$ cat config.mk
export PLATFORM = ihp-sg13g2
export DESIGN_NAME = matrix_store_ctrl
export DESIGN_NICKNAME = d
export VERILOG_FILES = /design/src/rtl/matrix_store_pkg.sv /design/src/rtl/matrix_slot_alloc.sv /design/src/rtl/matrix_store_ctrl.sv
export SDC_FILE = /design/constraint.sdc
export NUM_CORES = 1
export LEC_CHECK = 0
export BUFFER_PORTS_ARGS = -buffer_cell sg13g2_buf_2
export CAP_MARGIN = 5
export CORE_AREA = 20 20 224 227
export CTS_CLUSTER_DIAMETER = 120
export DETAILED_ROUTE_END_ITERATION = 6
export DIE_AREA = 0 0 244 247
export REMOVE_ABC_BUFFERS = 1
export SYNTH_ARGS = -nofsm -noshare
export SYNTH_HDL_FRONTEND = slang
export SYNTH_HIERARCHICAL = 1
export SYNTH_SLANG_ARGS = --single-unit
$ cat constraint.sdc
create_clock -name clk -period 2.5 [get_ports clk]
set_clock_uncertainty 0.2 [all_clocks]
set_input_delay 0.125 -clock clk [delete_from_list [all_inputs] [get_ports clk]]
set_output_delay 0.125 -clock clk [all_outputs]
set_load 0.05 [all_outputs]
$ cat src/rtl/matrix_store_pkg.sv
// Shared definitions for the matrix storage controller: default sizing,
// FSM state encoding, source-select encoding and a dimension check helper.
package matrix_store_pkg;

   localparam int MAX_SIZE_DEF            = 5;
   localparam int MATRIX_NUM_DEF          = 8;
   localparam int MAX_MATRIX_PER_SIZE_DEF = 4;

   localparam int DIM_W = 3;   // row/col field width
   localparam int IDX_W = 4;   // slot index width on the write port
   localparam int AGE_W = 3;   // per-slot saturating age

   localparam logic [AGE_W-1:0] AGE_MAX = 3'd7;

   typedef enum logic [1:0] {
      ST_IDLE  = 2'd0,
      ST_ALLOC = 2'd1,
      ST_WRITE = 2'd2,
      ST_ACK   = 2'd3
   } state_e;

   // Data-mux select: which producer's matrix is being stored.
   typedef enum logic {
      SRC_MAN = 1'b0,
      SRC_RND = 1'b1
   } src_e;

   // A dimension is legal when it lies in 1..max_size.
   function automatic logic dim_legal(input logic [DIM_W-1:0] d, input int max_size);
      return (d != '0) && (int'(d) <= max_size);
   endfunction

endpackage

$ cat src/rtl/matrix_slot_alloc.sv
// Combinational victim selection for the matrix store.
// Priority: oldest slot of the requested scale once that scale is at its
// per-scale limit, otherwise the lowest free slot, otherwise the globally
// oldest slot. Age ties always go to the lowest index.
module matrix_slot_alloc
   import matrix_store_pkg::*;
#(
   parameter int MATRIX_NUM          = MATRIX_NUM_DEF,
   parameter int MAX_MATRIX_PER_SIZE = MAX_MATRIX_PER_SIZE_DEF
) (
   input  logic [MATRIX_NUM-1:0]            valid_i,
   input  logic [MATRIX_NUM-1:0][DIM_W-1:0] row_tag_i,
   input  logic [MATRIX_NUM-1:0][DIM_W-1:0] col_tag_i,
   input  logic [MATRIX_NUM-1:0][AGE_W-1:0] age_i,
   input  logic [DIM_W-1:0]                 req_row_i,
   input  logic [DIM_W-1:0]                 req_col_i,
   output logic [IDX_W-1:0]                 target_idx_o
);

   localparam int CNT_W = $clog2(MATRIX_NUM + 1);

   logic             same_found;
   logic             free_found;
   logic [IDX_W-1:0] same_idx;
   logic [IDX_W-1:0] free_idx;
   logic [IDX_W-1:0] old_idx;
   logic [AGE_W-1:0] same_age;
   logic [AGE_W-1:0] old_age;
   logic [CNT_W-1:0] scale_cnt;

   // Scan all slots once: same-scale count and oldest, first free, global oldest.
   always_comb begin
      same_found = 1'b0;
      free_found = 1'b0;
      same_idx   = '0;
      free_idx   = '0;
      old_idx    = '0;
      same_age   = '0;
      old_age    = '0;
      scale_cnt  = '0;
      for (int i = 0; i < MATRIX_NUM; i++) begin
         if (valid_i[i] && (row_tag_i[i] == req_row_i) && (col_tag_i[i] == req_col_i)) begin
            scale_cnt = scale_cnt + CNT_W'(1);
            // Strictly-greater keeps the lowest index on an age tie.
            if (!same_found || (age_i[i] > same_age)) begin
               same_found = 1'b1;
               same_idx   = IDX_W'(i);
               same_age   = age_i[i];
            end
         end
         if (!valid_i[i] && !free_found) begin
            free_found = 1'b1;
            free_idx   = IDX_W'(i);
         end
         if ((i == 0) || (age_i[i] > old_age)) begin
            old_idx = IDX_W'(i);
            old_age = age_i[i];
         end
      end
   end

   // Apply the victim priority.
   always_comb begin
      if (int'(scale_cnt) >= MAX_MATRIX_PER_SIZE) begin
         target_idx_o = same_idx;
      end else if (free_found) begin
         target_idx_o = free_idx;
      end else begin
         target_idx_o = old_idx;
      end
   end

endmodule

$ cat src/rtl/matrix_store_ctrl.sv
// Write controller for a small matrix store shared by a manual-input path
// and a random-generator path. Arbitrates round-robin, checks dimensions,
// picks a victim slot, issues one write and acknowledges the source.
// Optional feature: define MATRIX_STORE_CTRL_CLEAR_EN to add a clr input
// that empties the store (applied while idle, deferred otherwise).
// Handshake: req_* is a level held by the source until its grant_* pulse;
// the controller samples requests only in IDLE, so a source that keeps its
// request high after a grant is treated as a new request.
module matrix_store_ctrl
   import matrix_store_pkg::*;
#(
   parameter int MAX_SIZE            = MAX_SIZE_DEF,
   parameter int MATRIX_NUM          = MATRIX_NUM_DEF,
   parameter int MAX_MATRIX_PER_SIZE = MAX_MATRIX_PER_SIZE_DEF
) (
   input  logic             clk,
   input  logic             rst_n,
`ifdef MATRIX_STORE_CTRL_CLEAR_EN
   input  logic             clr,
`endif
   input  logic             req_man,
   input  logic             req_rnd,
   input  logic [DIM_W-1:0] man_row,
   input  logic [DIM_W-1:0] man_col,
   input  logic [DIM_W-1:0] rnd_row,
   input  logic [DIM_W-1:0] rnd_col,
   output logic             grant_man,
   output logic             grant_rnd,
   output logic             wr_en,
   output logic [IDX_W-1:0] target_idx,
   output logic [DIM_W-1:0] write_row,
   output logic [DIM_W-1:0] write_col,
   output logic             sel_src,
   output logic             err_dim,
   output logic             busy,
   output logic             full,
   input  logic [DIM_W-1:0] q_row,
   input  logic [DIM_W-1:0] q_col,
   output logic [2:0]       q_cnt,
   output logic [1:0]       dbg_state
);

   localparam int CNT_W = $clog2(MATRIX_NUM + 1);

   state_e           state_q, state_d;
   src_e             src_q, src_d;
   src_e             last_q, last_d;
   logic [DIM_W-1:0] row_q, row_d;
   logic [DIM_W-1:0] col_q, col_d;
   logic [IDX_W-1:0] target_q, target_d;

   logic [MATRIX_NUM-1:0]            valid_q;
   logic [MATRIX_NUM-1:0][DIM_W-1:0] row_tag_q;
   logic [MATRIX_NUM-1:0][DIM_W-1:0] col_tag_q;
   logic [MATRIX_NUM-1:0][AGE_W-1:0] age_q;

   logic             dim_ok;
   logic [IDX_W-1:0] alloc_idx;
   logic [CNT_W-1:0] q_cnt_w;
   logic             clr_now;

   assign dim_ok = dim_legal(row_q, MAX_SIZE) && dim_legal(col_q, MAX_SIZE);

   matrix_slot_alloc #(
      .MATRIX_NUM          (MATRIX_NUM),
      .MAX_MATRIX_PER_SIZE (MAX_MATRIX_PER_SIZE)
   ) u_alloc (
      .valid_i      (valid_q),
      .row_tag_i    (row_tag_q),
      .col_tag_i    (col_tag_q),
      .age_i        (age_q),
      .req_row_i    (row_q),
      .req_col_i    (col_q),
      .target_idx_o (alloc_idx)
   );

   // Control registers; reset leaves the pointer so manual wins the first tie.
   always_ff @(posedge clk or negedge rst_n) begin
      if (!rst_n) begin
         state_q  <= ST_IDLE;
         src_q    <= SRC_MAN;
         last_q   <= SRC_RND;
         row_q    <= '0;
         col_q    <= '0;
         target_q <= '0;
      end else begin
         state_q  <= state_d;
         src_q    <= src_d;
         last_q   <= last_d;
         row_q    <= row_d;
         col_q    <= col_d;
         target_q <= target_d;
      end
   end

   // Next-state logic, request latching and the per-state output pulses.
   always_comb begin
      state_d   = state_q;
      src_d     = src_q;
      last_d    = last_q;
      row_d     = row_q;
      col_d     = col_q;
      target_d  = target_q;
      wr_en     = 1'b0;
      grant_man = 1'b0;
      grant_rnd = 1'b0;
      err_dim   = 1'b0;
      case (state_q)
         ST_IDLE: begin
            if (req_man || req_rnd) begin
               if (req_man && req_rnd) begin
                  src_d = (last_q == SRC_MAN) ? SRC_RND : SRC_MAN;
               end else if (req_rnd) begin
                  src_d = SRC_RND;
               end else begin
                  src_d = SRC_MAN;
               end
               row_d   = (src_d == SRC_RND) ? rnd_row : man_row;
               col_d   = (src_d == SRC_RND) ? rnd_col : man_col;
               state_d = ST_ALLOC;
            end
         end
         ST_ALLOC: begin
            if (!dim_ok) begin
               // Reject: error and grant pulse together, nothing is written.
               err_dim   = 1'b1;
               grant_man = (src_q == SRC_MAN);
               grant_rnd = (src_q == SRC_RND);
               last_d    = src_q;
               state_d   = ST_IDLE;
            end else begin
               target_d = alloc_idx;
               state_d  = ST_WRITE;
            end
         end
         ST_WRITE: begin
            wr_en   = 1'b1;
            state_d = ST_ACK;
         end
         ST_ACK: begin
            grant_man = (src_q == SRC_MAN);
            grant_rnd = (src_q == SRC_RND);
            last_d    = src_q;
            state_d   = ST_IDLE;
         end
         default: begin
            state_d = ST_IDLE;
         end
      endcase
   end

`ifdef MATRIX_STORE_CTRL_CLEAR_EN
   logic clr_pend_q;

   assign clr_now = (state_q == ST_IDLE) && (clr || clr_pend_q);

   // Remember a clear that arrives mid-transaction until the FSM is idle.
   always_ff @(posedge clk or negedge rst_n) begin
      if (!rst_n) begin
         clr_pend_q <= 1'b0;
      end else if (clr_now) begin
         clr_pend_q <= 1'b0;
      end else if (clr) begin
         clr_pend_q <= 1'b1;
      end
   end
`else
   assign clr_now = 1'b0;
`endif

   // Slot table: tags and ages change only on the write edge or a clear.
   always_ff @(posedge clk or negedge rst_n) begin
      if (!rst_n) begin
         valid_q   <= '0;
         row_tag_q <= '0;
         col_tag_q <= '0;
         age_q     <= '0;
      end else if (state_q == ST_WRITE) begin
         for (int i = 0; i < MATRIX_NUM; i++) begin
            if (IDX_W'(i) == target_q) begin
               valid_q[i]   <= 1'b1;
               row_tag_q[i] <= row_q;
               col_tag_q[i] <= col_q;
               age_q[i]     <= '0;
            end else if (valid_q[i] && (age_q[i] != AGE_MAX)) begin
               age_q[i] <= age_q[i] + AGE_W'(1);
            end
         end
      end else if (clr_now) begin
         valid_q   <= '0;
         row_tag_q <= '0;
         col_tag_q <= '0;
         age_q     <= '0;
      end
   end

   // Query port: number of valid slots currently holding scale (q_row,q_col).
   always_comb begin
      q_cnt_w = '0;
      for (int i = 0; i < MATRIX_NUM; i++) begin
         if (valid_q[i] && (row_tag_q[i] == q_row) && (col_tag_q[i] == q_col)) begin
            q_cnt_w = q_cnt_w + CNT_W'(1);
         end
      end
   end

   assign q_cnt      = 3'(q_cnt_w);
   assign target_idx = (state_q == ST_WRITE) ? target_q : '0;
   assign write_row  = (state_q == ST_WRITE) ? row_q : '0;
   assign write_col  = (state_q == ST_WRITE) ? col_q : '0;
   assign sel_src    = src_q;
   assign busy       = (state_q != ST_IDLE);
   assign full       = &valid_q;
   assign dbg_state  = state_q;

endmodule

$ cat ihp-sg13g2_excerpts/config.mk
# Some lines of ihp-sg13g2/config.mk
# A value set with ?= is a default, which the design's own settings replace.
export DONT_USE_CELLS += \
sg13g2_lgcp_1 \
sg13g2_sighold \
sg13g2_slgcp_1 \
sg13g2_dfrbp_2
export IO_PLACER_V ?= Metal2
export IO_PLACER_H ?= Metal3
export MIN_ROUTING_LAYER    ?= Metal2
export MAX_ROUTING_LAYER    ?= Metal5
$ cat ihp-sg13g2_excerpts/tech.lef
# Some lines of ihp-sg13g2/lef/sg13g2_tech.lef
LAYER Metal2
  TYPE ROUTING ;
  DIRECTION VERTICAL ;
  PITCH 0.48 ;
  WIDTH 0.20 ;
END Metal2
LAYER Metal3
  TYPE ROUTING ;
  DIRECTION HORIZONTAL ;
  PITCH 0.42 ;
  WIDTH 0.20 ;
END Metal3
LAYER Metal4
  TYPE ROUTING ;
  DIRECTION VERTICAL ;
  PITCH 0.48 ;
  WIDTH 0.20 ;
END Metal4
LAYER Metal5
  TYPE ROUTING ;
  DIRECTION HORIZONTAL ;
  PITCH 0.42 ;
  WIDTH 0.20 ;
END Metal5
# Some lines of ihp-sg13g2/lef/sg13g2_stdcell.lef
SITE CoreSite
  CLASS CORE ;
  SIZE 0.48 BY 3.78 ;
END CoreSite
$ cat ihp-sg13g2_excerpts/setRC.tcl
# Some lines of ihp-sg13g2/setRC.tcl
# kohm/um and pF/um, for estimates until the routed wires are extracted.
set_layer_rc -layer Metal2 -resistance 2.53519E-03 -capacitance 1.69121E-04
set_layer_rc -layer Metal3 -resistance 1.54329E-03 -capacitance 1.82832E-04
set_layer_rc -layer Metal4 -resistance 6.31424E-04 -capacitance 1.66454E-04
set_layer_rc -layer Metal5 -resistance 6.84051E-04 -capacitance 8.57431E-05
set_wire_rc -signal -resistance 2.07259E-03 -capacitance 1.73072E-04
set_wire_rc -clock -resistance 2.48603E-03 -capacitance 1.44812E-04
$ cat ihp-sg13g2_excerpts/cells.lib
/* Excerpt of the cell library that the flow read, with its values unchanged. Cells: for some kinds
   of gate, the type with the most instances after synthesis (run 1). It also covers part of the
   worst setup path after synthesis (run 1). Some of that path's arcs have their delay table, in
   full. Where several tables fit an arc's edges, the slowest sets its delay; tables that set no
   delay on this path are left out. Other cells, attributes and tables are omitted. */
/* ihp-sg13g2/lib/sg13g2_stdcell_typ_1p20V_25C.lib */
library (sg13g2_stdcell_typ_1p20V_25C) {
  delay_model : table_lookup;
  capacitive_load_unit (1,pf);
  leakage_power_unit : "1pW";
  time_unit : "1ns";
  voltage_unit : "1V";
  nom_temperature : 25;
  nom_voltage : 1.2;
  operating_conditions (sg13g2_stdcell_typ_1p20V_25C) {
    process : 1;
    temperature : 25;
    voltage : 1.2;
  }
  lu_table_template (TIMING_DELAY_7x7ds1) {
    variable_1 : input_net_transition;
    variable_2 : total_output_net_capacitance;
  }
  cell (sg13g2_a21oi_1) {
    area : 9.072;
    cell_leakage_power : 114.477;
    pin (Y) {
      direction : "output";
      function : "!((A1*A2)+B1)";
    }
    pin (A1) {
      direction : "input";
      capacitance : 0.00301392;
    }
    pin (A2) {
      direction : "input";
      capacitance : 0.00304949;
    }
    pin (B1) {
      direction : "input";
      capacitance : 0.00287829;
    }
  }
  cell (sg13g2_a22oi_1) {
    area : 10.8486;
    pin (Y) {
      direction : "output";
      function : "!((A1*A2)+(B1*B2))";
      timing () {
        related_pin : "A2";
        timing_sense : negative_unate;
        timing_type : combinational;
        when : "(A1 * B1)";
        cell_fall (TIMING_DELAY_7x7ds1) {
          index_1 ("0.0186, 0.0966, 0.174, 0.3294, 0.6408, 1.263, 2.5074");
          index_2 ("0.001, 0.0234, 0.039, 0.0648, 0.108, 0.18, 0.3");
          values ( \
            "0.0483823, 0.143352, 0.207556, 0.313234, 0.489833, 0.783476, 1.27286", \
            "0.0785711, 0.180684, 0.24529, 0.35105, 0.527692, 0.821877, 1.31111", \
            "0.0991092, 0.213344, 0.280313, 0.387183, 0.563914, 0.857796, 1.34772", \
            "0.128457, 0.267354, 0.341973, 0.455268, 0.635353, 0.929886, 1.41931", \
            "0.169431, 0.35269, 0.443231, 0.572798, 0.768603, 1.07312, 1.56514", \
            "0.22376, 0.479604, 0.596449, 0.759849, 0.99071, 1.33081, 1.84813", \
            "0.296955, 0.653392, 0.818748, 1.03711, 1.3335, 1.7479, 2.33821" \
          );
        }
      }
    }
    pin (A1) {
      direction : "input";
      capacitance : 0.00310361;
    }
    pin (A2) {
      direction : "input";
      capacitance : 0.00309569;
    }
    pin (B1) {
      direction : "input";
      capacitance : 0.00303787;
    }
    pin (B2) {
      direction : "input";
      capacitance : 0.00301539;
    }
  }
  cell (sg13g2_and3_1) {
    area : 12.7008;
    pin (X) {
      direction : "output";
      function : "(A*B*C)";
      timing () {
        related_pin : "A";
        timing_sense : positive_unate;
        timing_type : combinational;
        cell_rise (TIMING_DELAY_7x7ds1) {
          index_1 ("0.0186, 0.0966, 0.174, 0.3294, 0.6408, 1.263, 2.5074");
          index_2 ("0.001, 0.0234, 0.039, 0.0648, 0.108, 0.18, 0.3");
          values ( \
            "0.0899004, 0.165508, 0.209471, 0.281288, 0.400776, 0.599982, 0.93139", \
            "0.1217, 0.197818, 0.242069, 0.313883, 0.43344, 0.632438, 0.963896", \
            "0.144849, 0.222502, 0.266775, 0.338806, 0.458543, 0.657591, 0.989024", \
            "0.178454, 0.258423, 0.302779, 0.374426, 0.494357, 0.693771, 1.02473", \
            "0.226037, 0.313478, 0.357944, 0.429448, 0.548757, 0.747438, 1.07902", \
            "0.290366, 0.391842, 0.437284, 0.509197, 0.628273, 0.826591, 1.15729", \
            "0.379862, 0.503933, 0.553789, 0.627627, 0.746553, 0.945485, 1.27672" \
          );
        }
      }
    }
    pin (A) {
      direction : "input";
      capacitance : 0.00253572;
    }
    pin (B) {
      direction : "input";
      capacitance : 0.00251441;
    }
    pin (C) {
      direction : "input";
      capacitance : 0.00252248;
    }
  }
  cell (sg13g2_dfrbpq_1) {
    area : 48.9888;
    cell_leakage_power : 510.516;
    pin (Q) {
      direction : "output";
      function : "IQ";
    }
    pin (CLK) {
      direction : "input";
      capacitance : 0.00276968;
    }
    pin (D) {
      direction : "input";
      capacitance : 0.00141962;
    }
    pin (RESET_B) {
      direction : "input";
      capacitance : 0.00508666;
    }
    ff (IQ,IQN) {
      clear : "RESET_B'";
      clocked_on : "CLK";
      next_state : "D";
    }
  }
  cell (sg13g2_mux2_1) {
    area : 18.144;
    pin (X) {
      direction : "output";
      function : "(!S*A0)+(S*A1)";
      timing () {
        related_pin : "A0";
        timing_sense : positive_unate;
        timing_type : combinational;
        cell_fall (TIMING_DELAY_7x7ds1) {
          index_1 ("0.0186, 0.0966, 0.174, 0.3294, 0.6408, 1.263, 2.5074");
          index_2 ("0.001, 0.0234, 0.039, 0.0648, 0.108, 0.18, 0.3");
          values ( \
            "0.0971854, 0.171616, 0.209093, 0.267538, 0.363944, 0.523848, 0.790087", \
            "0.128783, 0.204304, 0.241968, 0.300432, 0.396833, 0.557041, 0.823281", \
            "0.152721, 0.23051, 0.268471, 0.327405, 0.423886, 0.583899, 0.850116", \
            "0.188436, 0.271403, 0.310242, 0.369712, 0.466601, 0.626813, 0.893201", \
            "0.238917, 0.332161, 0.371955, 0.432103, 0.529344, 0.689808, 0.956511", \
            "0.307178, 0.415934, 0.45792, 0.520382, 0.617178, 0.778138, 1.04525", \
            "0.401057, 0.532151, 0.580746, 0.646987, 0.747363, 0.908586, 1.17439" \
          );
        }
      }
    }
    pin (A0) {
      direction : "input";
      capacitance : 0.00278055;
    }
    pin (A1) {
      direction : "input";
      capacitance : 0.00288461;
    }
    pin (S) {
      direction : "input";
      capacitance : 0.00505031;
    }
  }
  cell (sg13g2_o21ai_1) {
    area : 9.072;
    cell_leakage_power : 126.64;
    pin (Y) {
      direction : "output";
      function : "!((A1+A2)*B1)";
    }
    pin (A1) {
      direction : "input";
      capacitance : 0.00337155;
    }
    pin (A2) {
      direction : "input";
      capacitance : 0.0033406;
    }
    pin (B1) {
      direction : "input";
      capacitance : 0.00320963;
    }
  }
}
# The excerpt's cells in the synthesized netlist (run 1)

Instances and area:

| cell                          | number | area (µm²) |
|---|---|---|
| dfrbpq_1                      | 94     | 4,604.9 |
| o21ai_1                       | 76     | 689.5 |
| a21oi_1                       | 71     | 644.1 |
| mux2_1                        | 65     | 1,179.4 |
| a22oi_1                       | 24     | 260.4 |
| and3_1                        | 15     | 190.5 |
| types not in the excerpt (37) | 620    | 6,773.2 |
| total                         | 965    | 14,341.9 |

# Cell delays on the worst setup path before layout (run 1)

Ideal clock, no wire load.

Path type: reg-to-reg
Clock arrival at the launching flip-flop: 0.0000 ns

Arcs:

| cell     | arc      | transitions  | input slew (ns) | fanout | load capacitance (pF) | arc delay (ns) |
|---|---|---|---|---|---|---|
| dfrbpq_1 | CLK -> Q | rise -> fall | 0.0000          | 4      | 0.0248                | 0.2032 |
| buf_16   | A -> X   | fall -> fall | 0.0828          | 8      | 0.0452                | 0.1016 |
| xor2_1   | A -> X   | fall -> fall | 0.0265          | 1      | 0.0058                | 0.1038 |
| nor4_2   | A -> Y   | fall -> rise | 0.0616          | 7      | 0.0201                | 0.2400 |
| nand4_1  | B -> Y   | rise -> fall | 0.2290          | 3      | 0.0087                | 0.1959 |
| a22oi_1  | B1 -> Y  | fall -> rise | 0.1534          | 1      | 0.0039                | 0.1217 |
| buf_4    | A -> X   | rise -> rise | 0.0928          | 7      | 0.0204                | 0.1266 |
| a22oi_1  | B2 -> Y  | rise -> fall | 0.0403          | 2      | 0.0082                | 0.0735 |
| or3_2    | B -> X   | fall -> fall | 0.0789          | 2      | 0.0058                | 0.1940 |
| a22oi_1  | B1 -> Y  | fall -> rise | 0.0455          | 1      | 0.0039                | 0.0847 |
| buf_4    | A -> X   | rise -> rise | 0.0760          | 9      | 0.0285                | 0.1243 |
| a21o_1   | B1 -> X  | rise -> rise | 0.0472          | 1      | 0.0026                | 0.0700 |
| and4_1   | D -> X   | rise -> rise | 0.0270          | 2      | 0.0053                | 0.1585 |
| nand2b_2 | A_N -> Y | rise -> rise | 0.0502          | 1      | 0.0035                | 0.0877 |
| o21ai_1  | A2 -> Y  | rise -> fall | 0.0266          | 2      | 0.0063                | 0.0643 |
| o21ai_1  | A2 -> Y  | fall -> rise | 0.0657          | 2      | 0.0058                | 0.1111 |
| and3_1   | A -> X   | rise -> rise | 0.0993          | 2      | 0.0062                | 0.1403 |
| a22oi_1  | A2 -> Y  | rise -> fall | 0.0459          | 1      | 0.0027                | 0.0665 |
| mux2_1   | A0 -> X  | fall -> fall | 0.0493          | 1      | 0.0014                | 0.1110 |

Arrival: 2.3788 ns
Required time: 2.1781 ns
Setup slack: -0.2008 ns

==> results of run 1 <==
[layout make-up]
| type | count | share of cell area [%] |
|---|---|---|
| Sequential cell | 94 | 26.2 |
| Clock buffer | 17 | 4.25 |
| Tie cell | 1 | 0.0412 |
| Inverter | 40 | 1.27 |
| Clock inverter | 2 | 0.0618 |
| Timing Repair Buffer | 406 | 19.2 |
| Multi-Input combinational cell | 763 | 49.0 |
[cells by family after synthesis]
family,synth area share (%)
AO/OA/AOI/OAI,15.7
other,0.0506
XOR/XNOR,11.0
flip-flops,32.1
multiplexers,8.36
AND/OR/NAND/NOR,24.3
buffers and inverters,8.49
[what timing repair did]
item,in CTS,in global routing
setup buffers,23,10
hold buffers,14,0
endpoints found under the hold margin,8,0
pin swaps,42,33
endpoints found under the setup margin,3,5
resized for setup,27,28
[state kept, by name (all words and copies together) (netlist names)]
name	cells
col_tag_q	24
last_q	1
age_q	24
dbg_state	2
target_q	4
row_tag_q	24
sel_src	1
col_q	3
valid_q	8
row_q	3
[power by group]
part	internal [µW]	switching, µW	total (µW)
Sequential	2740	329	3070
Clock	960	454	1420
Combinational	1860	2310	4170
Total	5550	3100	8650
[worst reg2reg max path, stage delays in order (launching register included)]
cell and delay, ps:
dfrbpq_2 200, xor2_1 120, nor4_2 140, buf_2 120
and4_2 170, a22oi_1 70, buf_2 110, a221oi_1 140
buf_2 120, mux2_2 180, a21oi_1 70, o21ai_1 130
nor2_2 90, buf_1 80, o21ai_1 60, a221oi_1 210
o21ai_1 130, buf_1 90, o21ai_1 50, a21oi_2 80
mux2_1 120
[stage by stage]
step | util, % | area [µm²] | hold slack [ps]
global placement | 38.8 | 16100 | 71.0
global route | 42.4 | 17600 | 30.0
finish | 42.4 | 17600 | 30.5
detailed placement | 38.8 | 16100 | 81.4
CTS | 41.9 | 17400 | 22.3
floorplan | - | 13300 | 22.0
[per-layer routing]
| metal | share of wire [%] | wire length (µm) | track usage (%) |
|---|---|---|---|
| Metal5 | 0 | 0 | 0 |
| Metal2 | 52 | 17300 | 17.8 |
| Metal3 | 44 | 14600 | 11.5 |
| Metal4 | 3.8 | 1250 | 0.258 |
[cells in the final DEF (no fill, tap or decap), types with 18 or more instances in the layout]
| cell | netlist | layout |
|---|---|---|
| nor2_1 | 69 | 67 |
| nand4_1 | 28 | 28 |
| a221oi_1 | 18 | 18 |
| o21ai_1 | 76 | 76 |
| nand3_1 | 38 | 38 |
| nand2_1 | 71 | 70 |
| a22oi_1 | 24 | 24 |
| and2_1 | 30 | 28 |
| inv_1 | 38 | 39 |
| buf_2 | 3 | 81 |
| nand2b_1 | 20 | 19 |
| buf_1 | 41 | 299 |
| dfrbpq_1 | 94 | 85 |
| a21oi_1 | 71 | 67 |
| xnor2_1 | 52 | 52 |
| xor2_1 | 57 | 57 |
| mux2_1 | 65 | 65 |
| a21o_1 | 29 | 28 |
[worst paths after layout]
kind / endpoint / slack (ps) / start / cells after the start
setup / recovery: target_q[0] / -310 / row_q[1] / 20
hold / removal: col_tag_q[19] / 30 / rst_n / 2
max in group asynchronous: age_q[16] / 1530 / rst_n / 4
min in group clk: dbg_state[0] / 90 / dbg_state[0] / 1
hold reg to reg: dbg_state[0] / 90 / dbg_state[0] / 1
setup reg to reg: target_q[0] / -310 / row_q[1] / 20
==> flow_metrics.env, run 1 <==
export IMPL_relSlewSlack_pct=81.2
export IMPL_final_setup_viol_count=3
export IMPL_num_vias=8191
export IMPL_ant_nets=0
export IMPL_syn_to_final_growth_pct=22.9
export IMPL_violations="max-fanout violations, negative setup slack"
export IMPL_grt_usage_pct=7.24
export IMPL_synthCells=965
export IMPL_dp_cells=1257
export IMPL_grt_pass1_wl_mm=51.8
export IMPL_cpMostUsedCell="o21ai_1"
export IMPL_maxCapViolations=0
export IMPL_slowest_stage="a221oi_1"
export IMPL_synth_distinct_cells=43
export IMPL_peakVddDrop_uv=7460
export IMPL_drive_above_1_share_pct=12.5
export IMPL_place_ws_ps=-407
export IMPL_power_uw=8650
export IMPL_slew_viol_final=0
export IMPL_yosysWarnings=4
export IMPL_taps=0
export IMPL_arrival_ps=2800
export IMPL_critPathTopFamily="compound AO/OA/AOI/OAI gates"
export IMPL_path_class="flip-flop to flip-flop"
export IMPL_ys_flop_type="dfrbpq_1"
export IMPL_die_area_um2=60300
export IMPL_die_x_um=244
export IMPL_drtIter0Drc=458
export IMPL_initial_core_util_pct=34.5
export IMPL_ios=44
export IMPL_status="finished with violations"
export IMPL_cts_tree="built"
export IMPL_coreArea_um2=41500
export IMPL_cp_cell_sequence="xor2_1, nor4_2, buf_2, and4_2, a22oi_1, buf_2, a221oi_1, buf_2, mux2_2, a21oi_1, o21ai_1, nor2_2, buf_1, o21ai_1, a221oi_1, o21ai_1, buf_1, o21ai_1, a21oi_2, mux2_1"
export IMPL_multiInputGateArea_um2=8630
export IMPL_rsz0062_at_grt="yes"
export IMPL_antenna_found_initial=0
export IMPL_grt_max_degree=17
export IMPL_crit_required_ps=2490
export IMPL_finalWorstSetupSlack_ps=-313
export IMPL_stdcell_count=1323
export IMPL_hold_viol_final=0
export IMPL_num_rows=54
export IMPL_avgRoutedWirePerCell_um=25.0
export IMPL_critPathLaunchType="flip-flop"
export IMPL_syn_area_um2=14300
export IMPL_ys_top_cells_by_count="dfrbpq_1 (94), o21ai_1 (76), a21oi_1 (71), nand2_1 (71), nor2_1 (69)"
export IMPL_fin_crit_ps=2810
export IMPL_vias_per_cell=6.19
export IMPL_fmaxAchievable_mhz=356
export IMPL_drv_fanout=1
export IMPL_nNetsFinal=1345
export IMPL_post_route_period_util_pct=113
export IMPL_firstDrtPassIters=5
export IMPL_synth_most_common_cell="dfrbpq_1"
export IMPL_tns_ps=-908
export IMPL_yosys_area_top_type="dfrbpq_1"
export IMPL_tightestPinTransition_ps=471
export IMPL_cts_clk_slew_worst_paths_ps=30
export IMPL_io_buffers=43
export IMPL_end_kind="flip-flop"
export IMPL_gp_congestion=0.519
export IMPL_netlist_top_cells_area="dfrbpq_1 (32%), mux2_1 (8.2%), xor2_1 (5.8%), xnor2_1 (5.3%), o21ai_1 (4.8%)"
export IMPL_wirelength_mm=33.1
export IMPL_cts_sinks=94
export IMPL_root_buffer="buf_8"
export IMPL_die_h_um=247
export IMPL_ff_latch_area_um2=4620
export IMPL_clockBufferDepth=2
export IMPL_grt_overflow=0
export IMPL_cts_made_buffers=17
export IMPL_drc=0
export IMPL_n_antenna_cell=0
export IMPL_ys_seq_elements=94
export IMPL_dp_hpwl_mm=26.2
export IMPL_hp_class="input pin to asynchronous set/reset pin"
export IMPL_cp_num_buf_inv=5
export IMPL_nFillCells=2551
export IMPL_insertion_delay_ps=300
export IMPL_grt_pass1_vias=8020
export IMPL_worstPathMaxFanout=5
export IMPL_synth_seq_area_share_pct=32.1
export IMPL_h_tree_depth=4
export IMPL_power_leakage_uw=1.60
export IMPL_power_density_nw_per_um2=491
export IMPL_avgSynthCellArea_um2=14.9
export IMPL_synth_top_area_share_pct=32.1
export IMPL_cp_slowest_stage_delay_ps=210
Power figures use the tool's default switching activity.
==> run 2, diff against run 1 <==
--- a/config.mk
+++ b/config.mk
@@ -11,6 +11,7 @@
 export CTS_CLUSTER_DIAMETER = 120
 export DETAILED_ROUTE_END_ITERATION = 6
 export DIE_AREA = 0 0 244 247
+export GPL_TIMING_DRIVEN = 0
 export REMOVE_ABC_BUFFERS = 1
 export SYNTH_ARGS = -nofsm -noshare
 export SYNTH_HDL_FRONTEND = slang
==> flow_metrics.env, run 2 (synthesized netlist as in run 1, its figures left out) <==
export IMPL_hold_start="dbg_state[0]"
export IMPL_worstPathMaxFanout=8
export IMPL_critPathLaunchType="flip-flop"
export IMPL_cts_clk_slew_worst_paths_ps=30
export IMPL_insertion_delay_ps=300
export IMPL_path_class="flip-flop to flip-flop"
export IMPL_status="finished with violations"
export IMPL_drc=0
export IMPL_place_ws_ps=-1280
export IMPL_vias_per_cell=6.76
export IMPL_fin_crit_ps=3000
export IMPL_final_setup_viol_count=3
export IMPL_power_density_nw_per_um2=511
export IMPL_die_h_um=247
export IMPL_grt_pass1_vias=7390
export IMPL_multiInputGateArea_um2=8620
export IMPL_metal3RoutedLength_mm=14.2
export IMPL_peakVddDrop_uv=8380
export IMPL_clockBufferDepth=2
export IMPL_num_vias=7576
export IMPL_gp_congestion=0.519
export IMPL_syn_to_final_growth_pct=12.7
export IMPL_cts_made_buffers=17
export IMPL_power_leakage_uw=1.67
export IMPL_cp_cell_sequence="buf_8, xor2_1, nor4_2, buf_8, a22oi_1, buf_2, buf_4, o21ai_1, a22oi_1, or3_2, a22oi_1, buf_2, xnor2_1, o21ai_1, o21ai_1, a221oi_1, o21ai_1, and3_1, a22oi_1, mux2_1"
export IMPL_wirelength_mm=32.8
export IMPL_slew_viol_final=0
export IMPL_dp_cells=1032
export IMPL_num_rows=54
export IMPL_firstDrtPassIters=5
export IMPL_maxCapViolations=0
export IMPL_dpl_cell_area_um2=14400
export IMPL_violations="max-fanout violations, negative setup slack"
export IMPL_drtIter0Drc=484
export IMPL_avgRoutedWirePerCell_um=29.3
export IMPL_nNetsFinal=1143
export IMPL_tns_ps=-1460
export IMPL_crit_required_ps=2480
export IMPL_cts_tree="built"
export IMPL_ios=44
export IMPL_ant_nets=0
export IMPL_drv_fanout=1
export IMPL_slowest_stage="dfrbpq_2"
export IMPL_drt_metal2_wl_mm=17.0
export IMPL_drive_above_1_share_pct=13.0
export IMPL_holdPathStages=1
export IMPL_cp_depth=20
export IMPL_r2r_end="target_q[2]"
export IMPL_initial_core_util_pct=34.5
export IMPL_final_cell_mix="buf_1 (113), dfrbpq_1 (83), o21ai_1 (76), nand2_1 (70)"
export IMPL_h_tree_depth=4
export IMPL_r2r_setup_slack_ps=-500
export IMPL_critPathTopFamily="compound AO/OA/AOI/OAI gates"
export IMPL_antenna_found_initial=0
export IMPL_io_buffers=43
export IMPL_die_x_um=244
export IMPL_whs_ps=81.7
export IMPL_ff_latch_area_um2=4620
export IMPL_hold_end="dbg_state[0]"
export IMPL_coreArea_um2=41500
export IMPL_root_buffer="buf_8"
export IMPL_stdcell_count=1121
export IMPL_die_area_um2=60300
export IMPL_arrival_ps=2980
export IMPL_grt_pass1_wl_mm=50.9
export IMPL_final_common_cell="buf_1"
export IMPL_startpoint="row_q[2]"
export IMPL_rsz0062_at_grt="yes"
export IMPL_post_route_period_util_pct=120
export IMPL_fmaxAchievable_mhz=333
export IMPL_final_area_um2=16200
export IMPL_grt_overflow=0
export IMPL_largestRegisters="age_q (24), col_tag_q (24), row_tag_q (24)"
export IMPL_dp_hpwl_mm=24.9
export IMPL_taps=0
export IMPL_metal4_length_mm=1.59
export IMPL_grt_usage_pct=7.18
export IMPL_relSlewSlack_pct=79.4
export IMPL_tightestPinTransition_ps=517
export IMPL_hp_class="flip-flop to flip-flop"
export IMPL_nFillCells=2626
export IMPL_end_kind="flip-flop"
export IMPL_finalWorstSetupSlack_ps=-504
export IMPL_reg2reg_depth=20
export IMPL_worstReg2RegStart="row_q[2]"
export IMPL_cp_slowest_stage_delay_ps=220
export IMPL_hold_viol_final=0
export IMPL_n_antenna_cell=0
export IMPL_grt_max_degree=17
export IMPL_cts_sinks=94
export IMPL_cp_num_buf_inv=5
## run 2: cell count changes in the layout (fill, tap and decap cells not counted), sizes merged
cell,delta
dlygate4sd3,+1
buf,-203
## run 2: repair_timing
action | CTS | global route
resized for setup | 47 | 22
pin swaps | 30 | 27
hold endpoints to repair | 8 | 0
hold buffers | 15 | 0
setup buffers | 47 | 15
setup endpoints to repair | 5 | 5
## run 2: stage by stage
stage,util [%],total power (µW)
2_1_floorplan,-,5300
3_3_place_gp,33.1,6120
3_5_place_dp,34.7,6390
4_1_cts,38.4,8130
5_1_grt,38.9,8680
6_report,38.9,8250
## run 2: final cells by class
class / instances / share of cell area (%)
Clock buffer: 17 / 4.64
Clock inverter: 2 / 0.0674
Inverter: 40 / 1.37
Multi-Input combinational cell: 763 / 53.3
Sequential cell: 94 / 28.6
Tie cell: 1 / 0.0449
Timing Repair Buffer: 204 / 11.9
## run 2: power breakdown
group | internal, µW | switching, µW
Combinational | 1560 | 2170
Clock | 960 | 451
Sequential | 2740 | 368
## run 2: how the worst max path moves through the flow
stage / end / slack [ps]
after floorplan: target_q[2] / -530
after global placement: target_q[2] / -1580
after detailed placement: target_q[2] / -1280
after CTS: target_q[2] / -430
after global routing: target_q[2] / -680
final: target_q[2] / -500
## run 2: per-layer routing
layer	vias up	global-route usage (%)	part of all wire (%)
Metal3	258	11.3	43
Metal2	3535	18.0	52
Metal4	4	0.0430	4.9
Metal5	-	0	0.076
Metal1	3779	-	-
